$ cat config.mk
export PLATFORM = asap7
export DESIGN_NAME = mem_arbiter
export DESIGN_NICKNAME = d
export VERILOG_FILES = /design/src/rtl/mem_arbiter.sv
export SDC_FILE = /design/constraint.sdc
export NUM_CORES = 1
export LEC_CHECK = 0
export ABC_AREA = 1
export BUFFER_PORTS_ARGS = -buffer_cell BUFx2_ASAP7_75t_R
export CAP_MARGIN = 10
export CORE_UTILIZATION = 30
export CORNER = WC
export CTS_BUF_LIST = BUFx8_ASAP7_75t_R
export CTS_CLUSTER_DIAMETER = 5
export DETAILED_ROUTE_END_ITERATION = 7
export GPL_TIMING_DRIVEN = 0
export PLACE_DENSITY = 0.65
export SLEW_MARGIN = 10
export SYNTH_ARGS = -nofsm -noshare
export SYNTH_HDL_FRONTEND = slang
export SYNTH_SLANG_ARGS = --single-unit
$ cat constraint.sdc
# times in ps, capacitances in fF
create_clock -name clk -period 2790 [get_ports clk]
set_input_delay 279 -clock clk [delete_from_list [all_inputs] [get_ports clk]]
set_output_delay 279 -clock clk [all_outputs]
set_load 1 [all_outputs]
$ cat src/rtl/mem_arbiter.sv
// Arbiter sharing one byte-addressed 64-bit data memory between instruction fetch and load/store.
// Each access runs IDLE -> ACCESS -> RESP. Data wins ties unless fetch has been starved too long.
`timescale 1ns/1ps
module mem_arbiter #(
  parameter int unsigned MEM_BYTES  = 128,
  parameter int unsigned STARVE_MAX = 4
) (
  input  logic        clk,
  input  logic        reset,
  input  logic        if_req,
  input  logic [63:0] if_addr,
  output logic        if_valid,
  output logic [63:0] if_rdata,
  output logic        if_err,
  input  logic        d_req,
  input  logic        d_we,
  input  logic [63:0] d_addr,
  input  logic [63:0] d_wdata,
  output logic        d_valid,
  output logic [63:0] d_rdata,
  output logic        d_err,
  output logic [63:0] mem_address,
  output logic [63:0] mem_data_in,
  output logic        mem_read,
  output logic        mem_write,
  input  logic [63:0] mem_data_out
);

  localparam int unsigned   CW        = $clog2(STARVE_MAX + 1);
  localparam logic [CW-1:0] CNT_MAX   = CW'(STARVE_MAX);
  localparam logic [63:0]   ADDR_LAST = 64'(MEM_BYTES - 8);

  typedef enum logic [1:0] {IDLE, ACCESS, RESP} state_t;

  state_t        state_q, state_d;
  logic          lat_data, lat_we;
  logic [63:0]   lat_addr, lat_wdata;
  logic [CW-1:0] starve_cnt;
  logic          if_err_q, d_err_q;
  logic [63:0]   if_rdata_q, d_rdata_q;
  logic          grant_data, in_range;

  // Unsigned compare against the last legal base also rejects addresses where addr + 7 wraps.
  assign in_range   = (lat_addr <= ADDR_LAST);
  assign grant_data = d_req && !(if_req && (starve_cnt == CNT_MAX));

  always_comb begin
    // NOTE: default assigned first so no path through the case leaves state_d unassigned (no latch).
    state_d = state_q;
    case (state_q)
      IDLE:    if (if_req || d_req) state_d = ACCESS;
      ACCESS:  state_d = RESP;
      RESP:    state_d = IDLE;
      default: state_d = IDLE;
    endcase
  end

  // NOTE: sequential state uses non-blocking assignments so every flop samples pre-edge values.
  always_ff @(posedge clk or posedge reset) begin
    if (reset) state_q <= IDLE;
    else       state_q <= state_d;
  end

  always_ff @(posedge clk or posedge reset) begin
    if (reset) begin
      lat_data   <= 1'b0;
      lat_we     <= 1'b0;
      lat_addr   <= '0;
      lat_wdata  <= '0;
      starve_cnt <= '0;
      if_err_q   <= 1'b0;
      d_err_q    <= 1'b0;
      if_rdata_q <= '0;
      d_rdata_q  <= '0;
    end else begin
      case (state_q)
        IDLE: begin
          if (!if_req)                                starve_cnt <= '0;
          else if (!grant_data)                       starve_cnt <= '0;
          else if (d_req && (starve_cnt != CNT_MAX))  starve_cnt <= starve_cnt + CW'(1);
          if (if_req || d_req) begin
            lat_data  <= grant_data;
            lat_addr  <= grant_data ? d_addr : if_addr;
            lat_we    <= grant_data && d_we;
            lat_wdata <= grant_data ? d_wdata : '0;
          end
        end
        ACCESS: begin
          if (lat_data) begin
            d_err_q <= !in_range;
            if (!in_range)    d_rdata_q <= '0;
            else if (!lat_we) d_rdata_q <= mem_data_out;
          end else begin
            if_err_q   <= !in_range;
            if_rdata_q <= in_range ? mem_data_out : '0;
          end
        end
        RESP: begin
          if_err_q <= 1'b0;
          d_err_q  <= 1'b0;
        end
        default: ;
      endcase
    end
  end

  assign mem_address = lat_addr;
  assign mem_data_in = lat_wdata;
  assign mem_read    = (state_q == ACCESS) && in_range && !lat_we;
  assign mem_write   = (state_q == ACCESS) && in_range && lat_we;

  assign if_valid = (state_q == RESP) && !lat_data;
  assign d_valid  = (state_q == RESP) && lat_data;
  assign if_rdata = if_rdata_q;
  assign d_rdata  = d_rdata_q;
  assign if_err   = if_err_q;
  assign d_err    = d_err_q;

endmodule
==> results_dict.tcl, run 1 <==
set metrics [dict create \
    drc 0 \
    synth_cell_types 25 \
    synthArstFlopShare_pct 100.0 \
    area_growth_pct 34.57 \
    grt_max_degree 35 \
    grt_usage_pct 9.098 \
    row_count 95 \
    fillers 3334 \
    drive_gt1_share_pct 38.91 \
    synth_compound_area_share_pct 20.73 \
    nNetsFinal 2523 \
    cts_setup_buffers 0 \
    finalWirelength_um 5944 \
    seq_area_um2 100.5 \
    gp_congestion 0.5828 \
    cts_htree_levels 2 \
    wl_m2_um 1945 \
    synthAdderAreaFrac_pct 0 \
    clk_pin_slew_ps 20 \
    relSlewSlack_pct 57.62 \
    power_density_nw_per_um2 1674 \
    clock_path_buffers 3 \
    finalHoldViolations 0 \
    grt_pass1_vias 15536 \
    setup_tns_ps 0 \
    syn_area_um2 200.5 \
    place.detailed.hpwl_um 4848 \
    p_sw_mw 0.1732 \
    synth_seq_cells 265 \
    synthTopCellsByArea "DFFASRHQNx1 (50%), NOR2x1 (7.4%), OA21x2 (6.8%)" \
    gr-total-overflow 0 \
    clock_latency_ps 119 \
    drtIter0Drc 218 \
    fin_crit_sh_pct 27.92 \
    timing.final.ws_setup_ps 2011 \
    fp.dieW_um 27.85 \
    initial_core_util_pct 30.28 \
    synth_largest_area_cell "DFFASRHQNx1" \
    via_per_inst 6.242 \
    ys_seq_area_share_pct 50.11 \
    crit_type "reg -> out" \
    cts_buffers 42 \
    comb_power_share_pct 49.0 \
    multi_input_area_um2 80.15 \
    ant_nets 0 \
    rsz0062_at_grt "false" \
    min_path_type "reg -> reg" \
    antenna_cells 0 \
    cts.repair.resized 0 \
    wl_per_cell_um 2.351 \
    swShare_pct 38.36 \
    yosys_most_used_dff "DFFASRHQNx1" \
    finalMaxSlewViolations 0 \
    synth_comb_area_leader "compound AO/OA/AOI/OAI gates" \
    syn_inst 1424 \
    fin_skew_ps 8.853 \
    dr_wl_m3_um 2653 \
    start_kind "register" \
    ios 523 \
    yosys.area_share.simple_pct 19.17 \
    core_um2 662.1 \
    wl_m4_um 975 \
    power_leakage_nw 2755 \
    setup_viol 0 \
    clockPowerShare_pct 18.7 \
    vias 15779 \
    max_freq_mhz 1284 \
    cp.arrival_ps 500 \
    pwr-share-seq_pct 32.4 \
    finalWorstPathRequiredPeriod_ps 779.0 \
    end_kind "primary output" \
    hold_buffers 0 \
    grt_pass1_wl_um 8836 \
    intPower_mw 0.2756 \
    outcome "finished, final reports clean" \
    cp.required_ps 2511 \
    clock_sinks 265 \
    fp.dieH_um 27.85 \
    root_buffer "BUFx8" \
    dieArea_um2 775.6 \
    ys_warn_count 1 \
    dp_slack_ps 2120 \
    tightestPinTransition_ps 135.6 \
    avgSynthCellArea_um2 0.1408 \
    maxCapViolCount 0 \
    critPathMaxFanout 3 \
    vdd.ir_drop.worst_mv 0.3994 \
    synth_top_area_share_pct 50.11 \
    yosys.area_share.xor_xnor_pct 0.08000 \
    first_pass_iters 4 \
    portBuffers 522 \
    cts_tree "built" \
    fin_hold_ws_ps 102.0 \
]
## placed cells by master, fill, tap and decap left out, types with 2 or more instances in the layout
cell           n
AND2x2         6
AND3x1        71
AND4x1         5
AO21x1       133
AO22x1        65
AOI21x1       65
BUFx16f        8
BUFx2        592
BUFx3          9
BUFx6f        12
BUFx8         49
DFFASRHQNx1  265
INVx1        282
INVx2          5
INVx3          3
INVx4          5
INVx5          4
NAND2x1       70
NAND3x1        2
NOR2x1       170
NOR2x2        61
NOR3x1         3
OA21x2       133
OR4x1          2
TIEHIx1      265
## flip-flops by register name, indices dropped and copies added (netlist names)
register     cells
lat_we           1
starve_cnt       3
mem_address     64
d_err            1
if_rdata        64
d_rdata         64
state_q          2
if_err           1
mem_data_in     64
lat_data         1
## synth_stat cells (3+ instances only)
library cell and number:
DFFASRHQNx1 265, AND4x1 5, NAND2x1 70, AOI21x1 65, AND3x1 71, BUFx6f 12
AND2x2 6, AO21x1 133, NOR3x1 3, INVx1 274, AO22x1 65, BUFx2 70
NOR2x2 61, NOR2x1 170, BUFx3 9, OA21x2 133
## final cells by class
cell class | instances | share of cell area [%]
inverters | 277 | 4.534
plain buffers | 91 | 2.832
flip-flops and latches | 265 | 37.24
multi-input cells | 790 | 29.71
clock buffers | 49 | 3.178
well taps | 238 | 2.573
tie cells | 265 | 4.297
clock inverters | 23 | 0.5837
repair buffers | 530 | 15.06
## logic make-up after synthesis
kind of cell              count (synthesis)
AOI/OAI and AO/OA                       398
xor gates and xnor gates                  1
buffers and inverters                   368
DFF                                     265
other                                     1
and+or+nand+nor                         391
## per-stage QoR
step	cells	cell area, µm²	util (%)	total power, mW
after floorplan	1688	212.0	-	0.3012
after global placement	2448	257.0	38.82	0.3686
after detailed placement	2456	259.6	39.21	0.3708
after CTS	2528	269.8	40.75	0.4555
after global routing	2528	269.8	40.75	0.4714
final	2528	269.8	40.75	0.4515
## routing by layer
| layer | vias to the layer above | GRT usage, % | share of wire (%) |
|---|---|---|---|
| M4 | 313 | 5.883 | 16 |
| M7 | - | 0 | 0 |
| M3 | 1209 | 17.21 | 45 |
| M6 | 0 | 0 | 0 |
| M1 | 5894 | - | - |
| M2 | 8363 | 18.86 | 33 |
| M5 | 0 | 3.121 | 6.2 |
## worst paths after layout
check                                     start         endpoint  slack [ps]  cells after the start
worst max-delay path            mem_address[11]         mem_read        2011                      6
worst min-delay path                d_rdata[61]      d_rdata[61]         102                      3
worst max register to register  mem_address[18]      d_rdata[23]        2281                     10
worst min register to register      d_rdata[61]      d_rdata[61]         102                      3
max in group asynchronous                 reset  mem_data_in[47]        2366                      6
min in group asynchronous                 reset   mem_data_in[1]         175                      2
## power groups by stage
stage | sequential (mW) | combinational [mW] | clock [mW]
after detailed placement | 0.148 | 0.223 | 0
after global routing | 0.148 | 0.234 | 0.0892
after CTS | 0.147 | 0.223 | 0.0855
final | 0.146 | 0.221 | 0.0842
after floorplan | 0.145 | 0.156 | 0
after global placement | 0.149 | 0.219 | 0
## worst max-delay path, cell delays in order, from the launching register on
cell and delay (ps):
DFFASRHQNx1 107, INVx1 34, OR4x1 65, OR4x1 62, NOR2x1 28, AND3x1 50
BUFx2 35
(Power assumes the default switching activity.)
==> inputs of run 2 (changes only) <==
--- a/config.mk
+++ b/config.mk
@@ -5,7 +5,7 @@
 export SDC_FILE = /design/constraint.sdc
 export NUM_CORES = 1
 export LEC_CHECK = 0
-export ABC_AREA = 1
+export ABC_AREA = 0
 export BUFFER_PORTS_ARGS = -buffer_cell BUFx2_ASAP7_75t_R
 export CAP_MARGIN = 10
 export CORE_UTILIZATION = 30
@@ -14,7 +14,7 @@
 export CTS_CLUSTER_DIAMETER = 5
 export DETAILED_ROUTE_END_ITERATION = 7
 export GPL_TIMING_DRIVEN = 0
-export PLACE_DENSITY = 0.65
+export PLACE_DENSITY = 0.67
 export SLEW_MARGIN = 10
 export SYNTH_ARGS = -nofsm -noshare
 export SYNTH_HDL_FRONTEND = slang
==> constraint.sdc (replaced) <==
# times in ps, capacitances in fF
create_clock -name clk -period 640 [get_ports clk]
set_input_delay 64 -clock clk [delete_from_list [all_inputs] [get_ports clk]]
set_output_delay 64 -clock clk [all_outputs]
set_load 1 [all_outputs]
==> results_dict.tcl, run 2 <==
set metrics [dict create \
    outcome "finished, final reports clean" \
    clk_pin_slew_ps 20 \
    yosys.area_share.xor_xnor_pct 0 \
    synth_comb_area_leader "compound AO/OA/AOI/OAI gates" \
    drive_gt1_share_pct 50.34 \
    end_kind "primary output" \
    synthAdderAreaFrac_pct 0 \
    clock_sinks 265 \
    maxCapViolCount 0 \
    synth_cell_types 30 \
    cts_tree "built" \
    fin_crit_sh_pct 96.00 \
    power_leakage_nw 3332 \
    setup_viol 0 \
    yosys_most_used_dff "DFFASRHQNx1" \
    finalWorstPathRequiredPeriod_ps 614.4 \
    min_path_type "in -> reg" \
    r2r_end "mem_address[21]" \
    yosys.area_share.simple_pct 11.67 \
    reg2reg_from "state_q[0]" \
    relSlewSlack_pct 39.35 \
    ys_seq_area_share_pct 48.37 \
    crit_family "simple AND/OR/NAND/NOR gates" \
    dieArea_um2 801.4 \
    hold_buffers 372 \
    cpMostUsedCell "AND4x1" \
    final_common_cell "BUFx2" \
    gr-total-overflow 0 \
    ant_nets 0 \
    finalHoldViolations 0 \
    stdcell_area_um2 306.1 \
    clock_path_buffers 3 \
    max_freq_mhz 1628 \
    ios 523 \
    fin_skew_ps 11.22 \
    path_buf_inv 1 \
    synth_compound_area_share_pct 26.66 \
    drc 0 \
    tightestPinTransition_ps 194.1 \
    cp.arrival_ps 550 \
    synth_commonest_cells "INVx1 (397), DFFASRHQNx1 (265), BUFx2 (84), AO22x1 (79), NAND2x1 (70)" \
    final_cell_mix "BUFx2 (982), INVx1 (400), DFFASRHQNx1 (265), TIEHIx1 (265), AO22x1 (79)" \
    seq_area_um2 100.5 \
    finalMaxSlewViolations 0 \
    reg2reg_depth 9 \
    avgSynthCellArea_um2 0.1464 \
    synthArstFlopShare_pct 100.0 \
    clock_latency_ps 126 \
    yosysMostFrequentCell "INVx1" \
    syn_area_um2 207.7 \
    root_buffer "BUFx8" \
    critPathMaxFanout 4 \
    crit_type "reg -> out" \
    power_mw 1.499 \
    synth_seq_cells 265 \
    vdd.ir_drop.worst_mv 1.750 \
    grt_max_degree 92 \
    grt_pass1_vias 17974 \
    fp.dieH_um 28.31 \
    drtIter0Drc 378 \
    grt_pass1_wl_um 9794 \
    antenna_cells 0 \
    fp.dieW_um 28.31 \
    portBuffers 522 \
    gp_congestion 0.5947 \
    start_kind "register" \
    critical_path.endpoint "mem_read" \
    cp.required_ps 576 \
    synth_largest_area_cell "DFFASRHQNx1" \
    startpoint "mem_address[61]" \
    synth_top_area_share_pct 48.37 \
    grt_usage_pct 9.626 \
    synthTopCellsByArea "DFFASRHQNx1 (48%), INVx1 (8.4%), OA31x2 (6.7%)" \
    placed_area_um2 265.8 \
    nNetsFinal 2893 \
    cts_setup_buffers 0 \
    power_density_nw_per_um2 4898 \
    vias 18540 \
    row_count 97 \
    fillers 3216 \
    core_um2 687.3 \
    place.detailed.hpwl_um 5005 \
    finalWirelength_um 6578 \
    first_pass_iters 4 \
    cts_buffers 47 \
    area_growth_pct 47.38 \
    ys_warn_count 1 \
    rsz0062_at_grt "false" \
    hold_start "if_addr[26]" \
    via_per_inst 6.369 \
    multi_input_area_um2 79.59 \
    critPathSlowestCell "DFFASRHQNx1" \
    initial_core_util_pct 30.21 \
    cts_htree_levels 2 \
    wl_per_cell_um 2.260 \
    cp.depth 6 \
    cts.repair.resized 0 \
    syn_inst 1418 \
    critPathMaxStageDelay_ps 114 \
    cp_cell_sequence "AND4x1 > AND5x1 > AND3x4 > AND4x1 > AND3x1 > BUFx2" \
    r2r_slack_ps 114 \
]
[run 2: worst min path at each step]
stage | endpoint | slack (ps) | cells past startpoint
after CTS | mem_address[2] | 0.01 | 4
after detailed placement | mem_address[20] | 89 | 1
after floorplan | d_rdata[0] | 68 | 2
final | mem_address[26] | 8 | 4
after global placement | mem_address[21] | 89 | 1
after global routing | mem_address[0] | 0.8 | 4
[run 2: cell families (layout without fill, tap and decap cells)]
family | count (synthesis) | in the layout
buffers and inverters | 503 | 1489
AO/OA/AOI/OAI | 396 | 396
other | 1 | 265
AND/OR/NAND/NOR | 253 | 253
flip-flops | 265 | 265
[run 2: worst reg2reg max path, stage by stage (launching register included)]
cell and delay [ps]:
DFFASRHQNx1 84, BUFx2 51, NAND2x1 49, AO21x1 56
INVx1 33, BUFx3 48, BUFx2 54, OA211x2 67
BUFx2 33, AOI21x1 17
[run 2: layout make-up]
cell class / count / area share [%]
Buffer: 106 / 3.335
Clock buffer: 53 / 3.030
Clock inverter: 32 / 1.167
Inverter: 397 / 5.721
Multi-Input combinational cell: 649 / 26.01
Sequential cell: 265 / 32.82
Tap cell: 243 / 2.315
Tie cell: 265 / 3.787
Timing Repair Buffer: 901 / 21.82
[run 2: power by group]
part | leakage [nW] | internal [mW] | switching [mW] | total (mW)
registers | 556 | 0.436 | 0.0784 | 0.515
logic | 2560 | 0.267 | 0.296 | 0.565
clock network | 218 | 0.238 | 0.181 | 0.419
total | 3330 | 0.940 | 0.555 | 1.50
[run 2: stage by stage]
step	hold WS [ps]	instances	TNS, ps	setup WS, ps	utilization (%)
after floorplan	68.15	1682	0	164.3	-
after global placement	88.93	2447	-2232	-26.70	38.46
after detailed placement	89.15	2450	0	137.8	38.67
after CTS	0.009825	2907	0	16.52	44.49
after global routing	0.7568	2911	0	2.182	44.53
final	8.321	2911	0	25.58	44.53
[run 2: per-layer routing]
layer  global-route usage, %  vias up  routed length (µm)
M1                         -     6813                   -
M2                     20.61     9956                2266
M3                     19.21     1458                3066
M4                     4.702      313                 929
M5                     2.763        0                 316
M6                         0        0                   0
M7                         0        -                   0
==> inputs of run 3 (changes only) <==
--- a/config.mk
+++ b/config.mk
@@ -15,6 +15,7 @@
 export DETAILED_ROUTE_END_ITERATION = 7
 export GPL_TIMING_DRIVEN = 0
 export PLACE_DENSITY = 0.67
+export REMOVE_ABC_BUFFERS = 1
 export SLEW_MARGIN = 10
 export SYNTH_ARGS = -nofsm -noshare
 export SYNTH_HDL_FRONTEND = slang
==> results_dict.tcl, run 3 (synthesis results as in run 2) <==
set metrics [dict create \
    outcome "finished, final reports clean" \
    max_freq_mhz 1598 \
    critPathMaxStageDelay_ps 99 \
    critPathMaxFanout 8 \
    grt_max_degree 48 \
    drive_gt1_share_pct 49.98 \
    area_growth_pct 48.32 \
    clock_sinks 265 \
    pwr-share-seq_pct 34.3 \
    fillers 3004 \
    end_kind "register" \
    clock_latency_ps 121 \
    placed_area_um2 269.6 \
    stdcell_area_um2 308.0 \
    antenna_cells 0 \
    place.detailed.hpwl_um 4739 \
    cp.arrival_ps 713 \
    relSlewSlack_pct 57.96 \
    finalWorstPathRequiredPeriod_ps 625.9 \
    finalWirelength_um 6337 \
    power_mw 1.484 \
    crit_type "reg -> reg" \
    grt_pass1_vias 17762 \
    wl_per_cell_um 2.194 \
    dieArea_um2 801.4 \
    root_buffer "BUFx8" \
    comb_power_share_pct 40.0 \
    portBuffers 522 \
    tightestPinTransition_ps 134.5 \
    clockPowerShare_pct 25.7 \
    start_kind "register" \
    critPathSlowestCell "DFFASRHQNx1" \
    grt_pass1_wl_um 9567 \
    fin_hold_ws_ps 9.080 \
    swShare_pct 35.95 \
    drtIter0Drc 318 \
    min_path_type "in -> reg" \
    via_per_inst 6.409 \
    path_buf_inv 7 \
    maxCapViolCount 0 \
    fp.dieH_um 28.31 \
    fin_crit_sh_pct 97.79 \
    cts_buffers 43 \
    final_cell_mix "BUFx2 (897), INVx1 (401), DFFASRHQNx1 (265), TIEHIx1 (265), AO22x1 (79)" \
    fp.dieW_um 28.31 \
    ios 523 \
    intPower_mw 0.9472 \
    cts_htree_levels 2 \
    final_util_pct 44.81 \
    timing.final.ws_setup_ps 14.15 \
    vdd.ir_drop.worst_mv 1.637 \
    cp_cell_sequence "INVx1 > OR4x1 > OR5x1 > BUFx4f > BUFx6f > BUFx4f > BUFx6f > BUFx6f > BUFx4f > OA31x2 > OAI21x1" \
    row_count 97 \
    p_sw_mw 0.5336 \
    clock_path_buffers 3 \
    gp_congestion 0.5691 \
    finalMaxSlewViolations 0 \
    finalHoldViolations 0 \
    grt_usage_pct 9.224 \
    fin_skew_ps 9.100 \
    vias 18509 \
    cp.required_ps 727 \
    drc 0 \
    setup_viol 0 \
    clk_pin_slew_ps 20 \
    core_um2 687.3 \
    ant_nets 0 \
    crit_family "buffers and inverters" \
    cts_tree "built" \
    gr-total-overflow 0 \
    first_pass_iters 4 \
    dp_slack_ps -34.39 \
    power_leakage_nw 3403 \
    nNetsFinal 2874 \
    power_density_nw_per_um2 4819 \
    initial_core_util_pct 30.21 \
    final_common_cell "BUFx2" \
    rsz0062_at_grt "false" \
]
==> run 3: changes by cell type in the layout (fill, tap and decap cells not counted), moves of 5 or more <==
cell     change
BUFx6f      +31
BUFx12f     -11
BUFx16f      +8
BUFx4f      +40
INVx6        -5
BUFx3        -9
BUFx12      +13
BUFx2       -85
==> run 3: timing repair <==
item                                    in CTS  in global routing
resized for setup                            2                  1
endpoints found under the hold margin      262                 26
endpoints found under the setup margin      61                 24
hold buffers                               321                 27
pin swaps                                    1                  4
setup buffers                               14                 13
==> run 3: layer usage <==
| layer | vias up | wire [µm] | global-route usage [%] |
|---|---|---|---|
| M7 | - | 0 | 0 |
| M6 | 0 | 7 | 0 |
| M5 | 4 | 311 | 2.429 |
| M4 | 344 | 902 | 4.745 |
| M3 | 1463 | 3059 | 18.95 |
| M2 | 9927 | 2056 | 19.04 |
| M1 | 6771 | - | - |
==> run 3: cell type report <==
type / instances / area, µm² / area share [%]
inverter: 397 / 17.44 / 5.662
sequential: 265 / 100.5 / 32.62
clock buffer: 51 / 8.923 / 2.897
timing repair buffer: 992 / 80.79 / 26.23
tie: 265 / 11.59 / 3.763
tap: 243 / 7.086 / 2.301
clock inverter: 26 / 1.997 / 0.6485
multi-input combinational: 649 / 79.72 / 25.88
==> run 3: stage by stage <==
step           std cells  TNS [ps]
2_1_floorplan       1576   -293041
3_3_place_gp        2341   -479483
3_5_place_dp        2436     -1622
4_1_cts             2848         0
5_1_grt             2888         0
6_report            2888         0
==> run 3: path summary, 6_finish.rpt <==
kind | start | endpoint | slack, ps | cells past startpoint
setup reg to reg | mem_address[21] | d_rdata[29] | 14 | 11
min in group asynchronous | reset | mem_data_in[34] | 10 | 4
hold reg to reg | mem_address[62] | mem_address[62] | 89 | 1
setup / recovery | mem_address[21] | d_rdata[29] | 14 | 11
max in group asynchronous | reset | if_rdata[41] | 412 | 7
hold / removal | if_addr[39] | mem_address[39] | 9 | 4
==> run 3: power groups by stage <==
stage | combinational, mW | clock (mW) | sequential, mW
global placement | 0.403 | 0 | 0.514
CTS | 0.580 | 0.386 | 0.511
floorplan | 0.283 | 0 | 0.514
finish | 0.593 | 0.382 | 0.509
detailed placement | 0.532 | 0 | 0.523
global route | 0.624 | 0.402 | 0.516
==> run 3: worst reg2reg max path, stage delays in order, from the launching register on <==
cell and delay [ps]:
DFFASRHQNx1 99, INVx1 28, OR4x1 63, OR5x1 98, BUFx4f 51, BUFx6f 39
BUFx4f 42, BUFx6f 40, BUFx6f 36, BUFx4f 41, OA31x2 43, OAI21x1 13
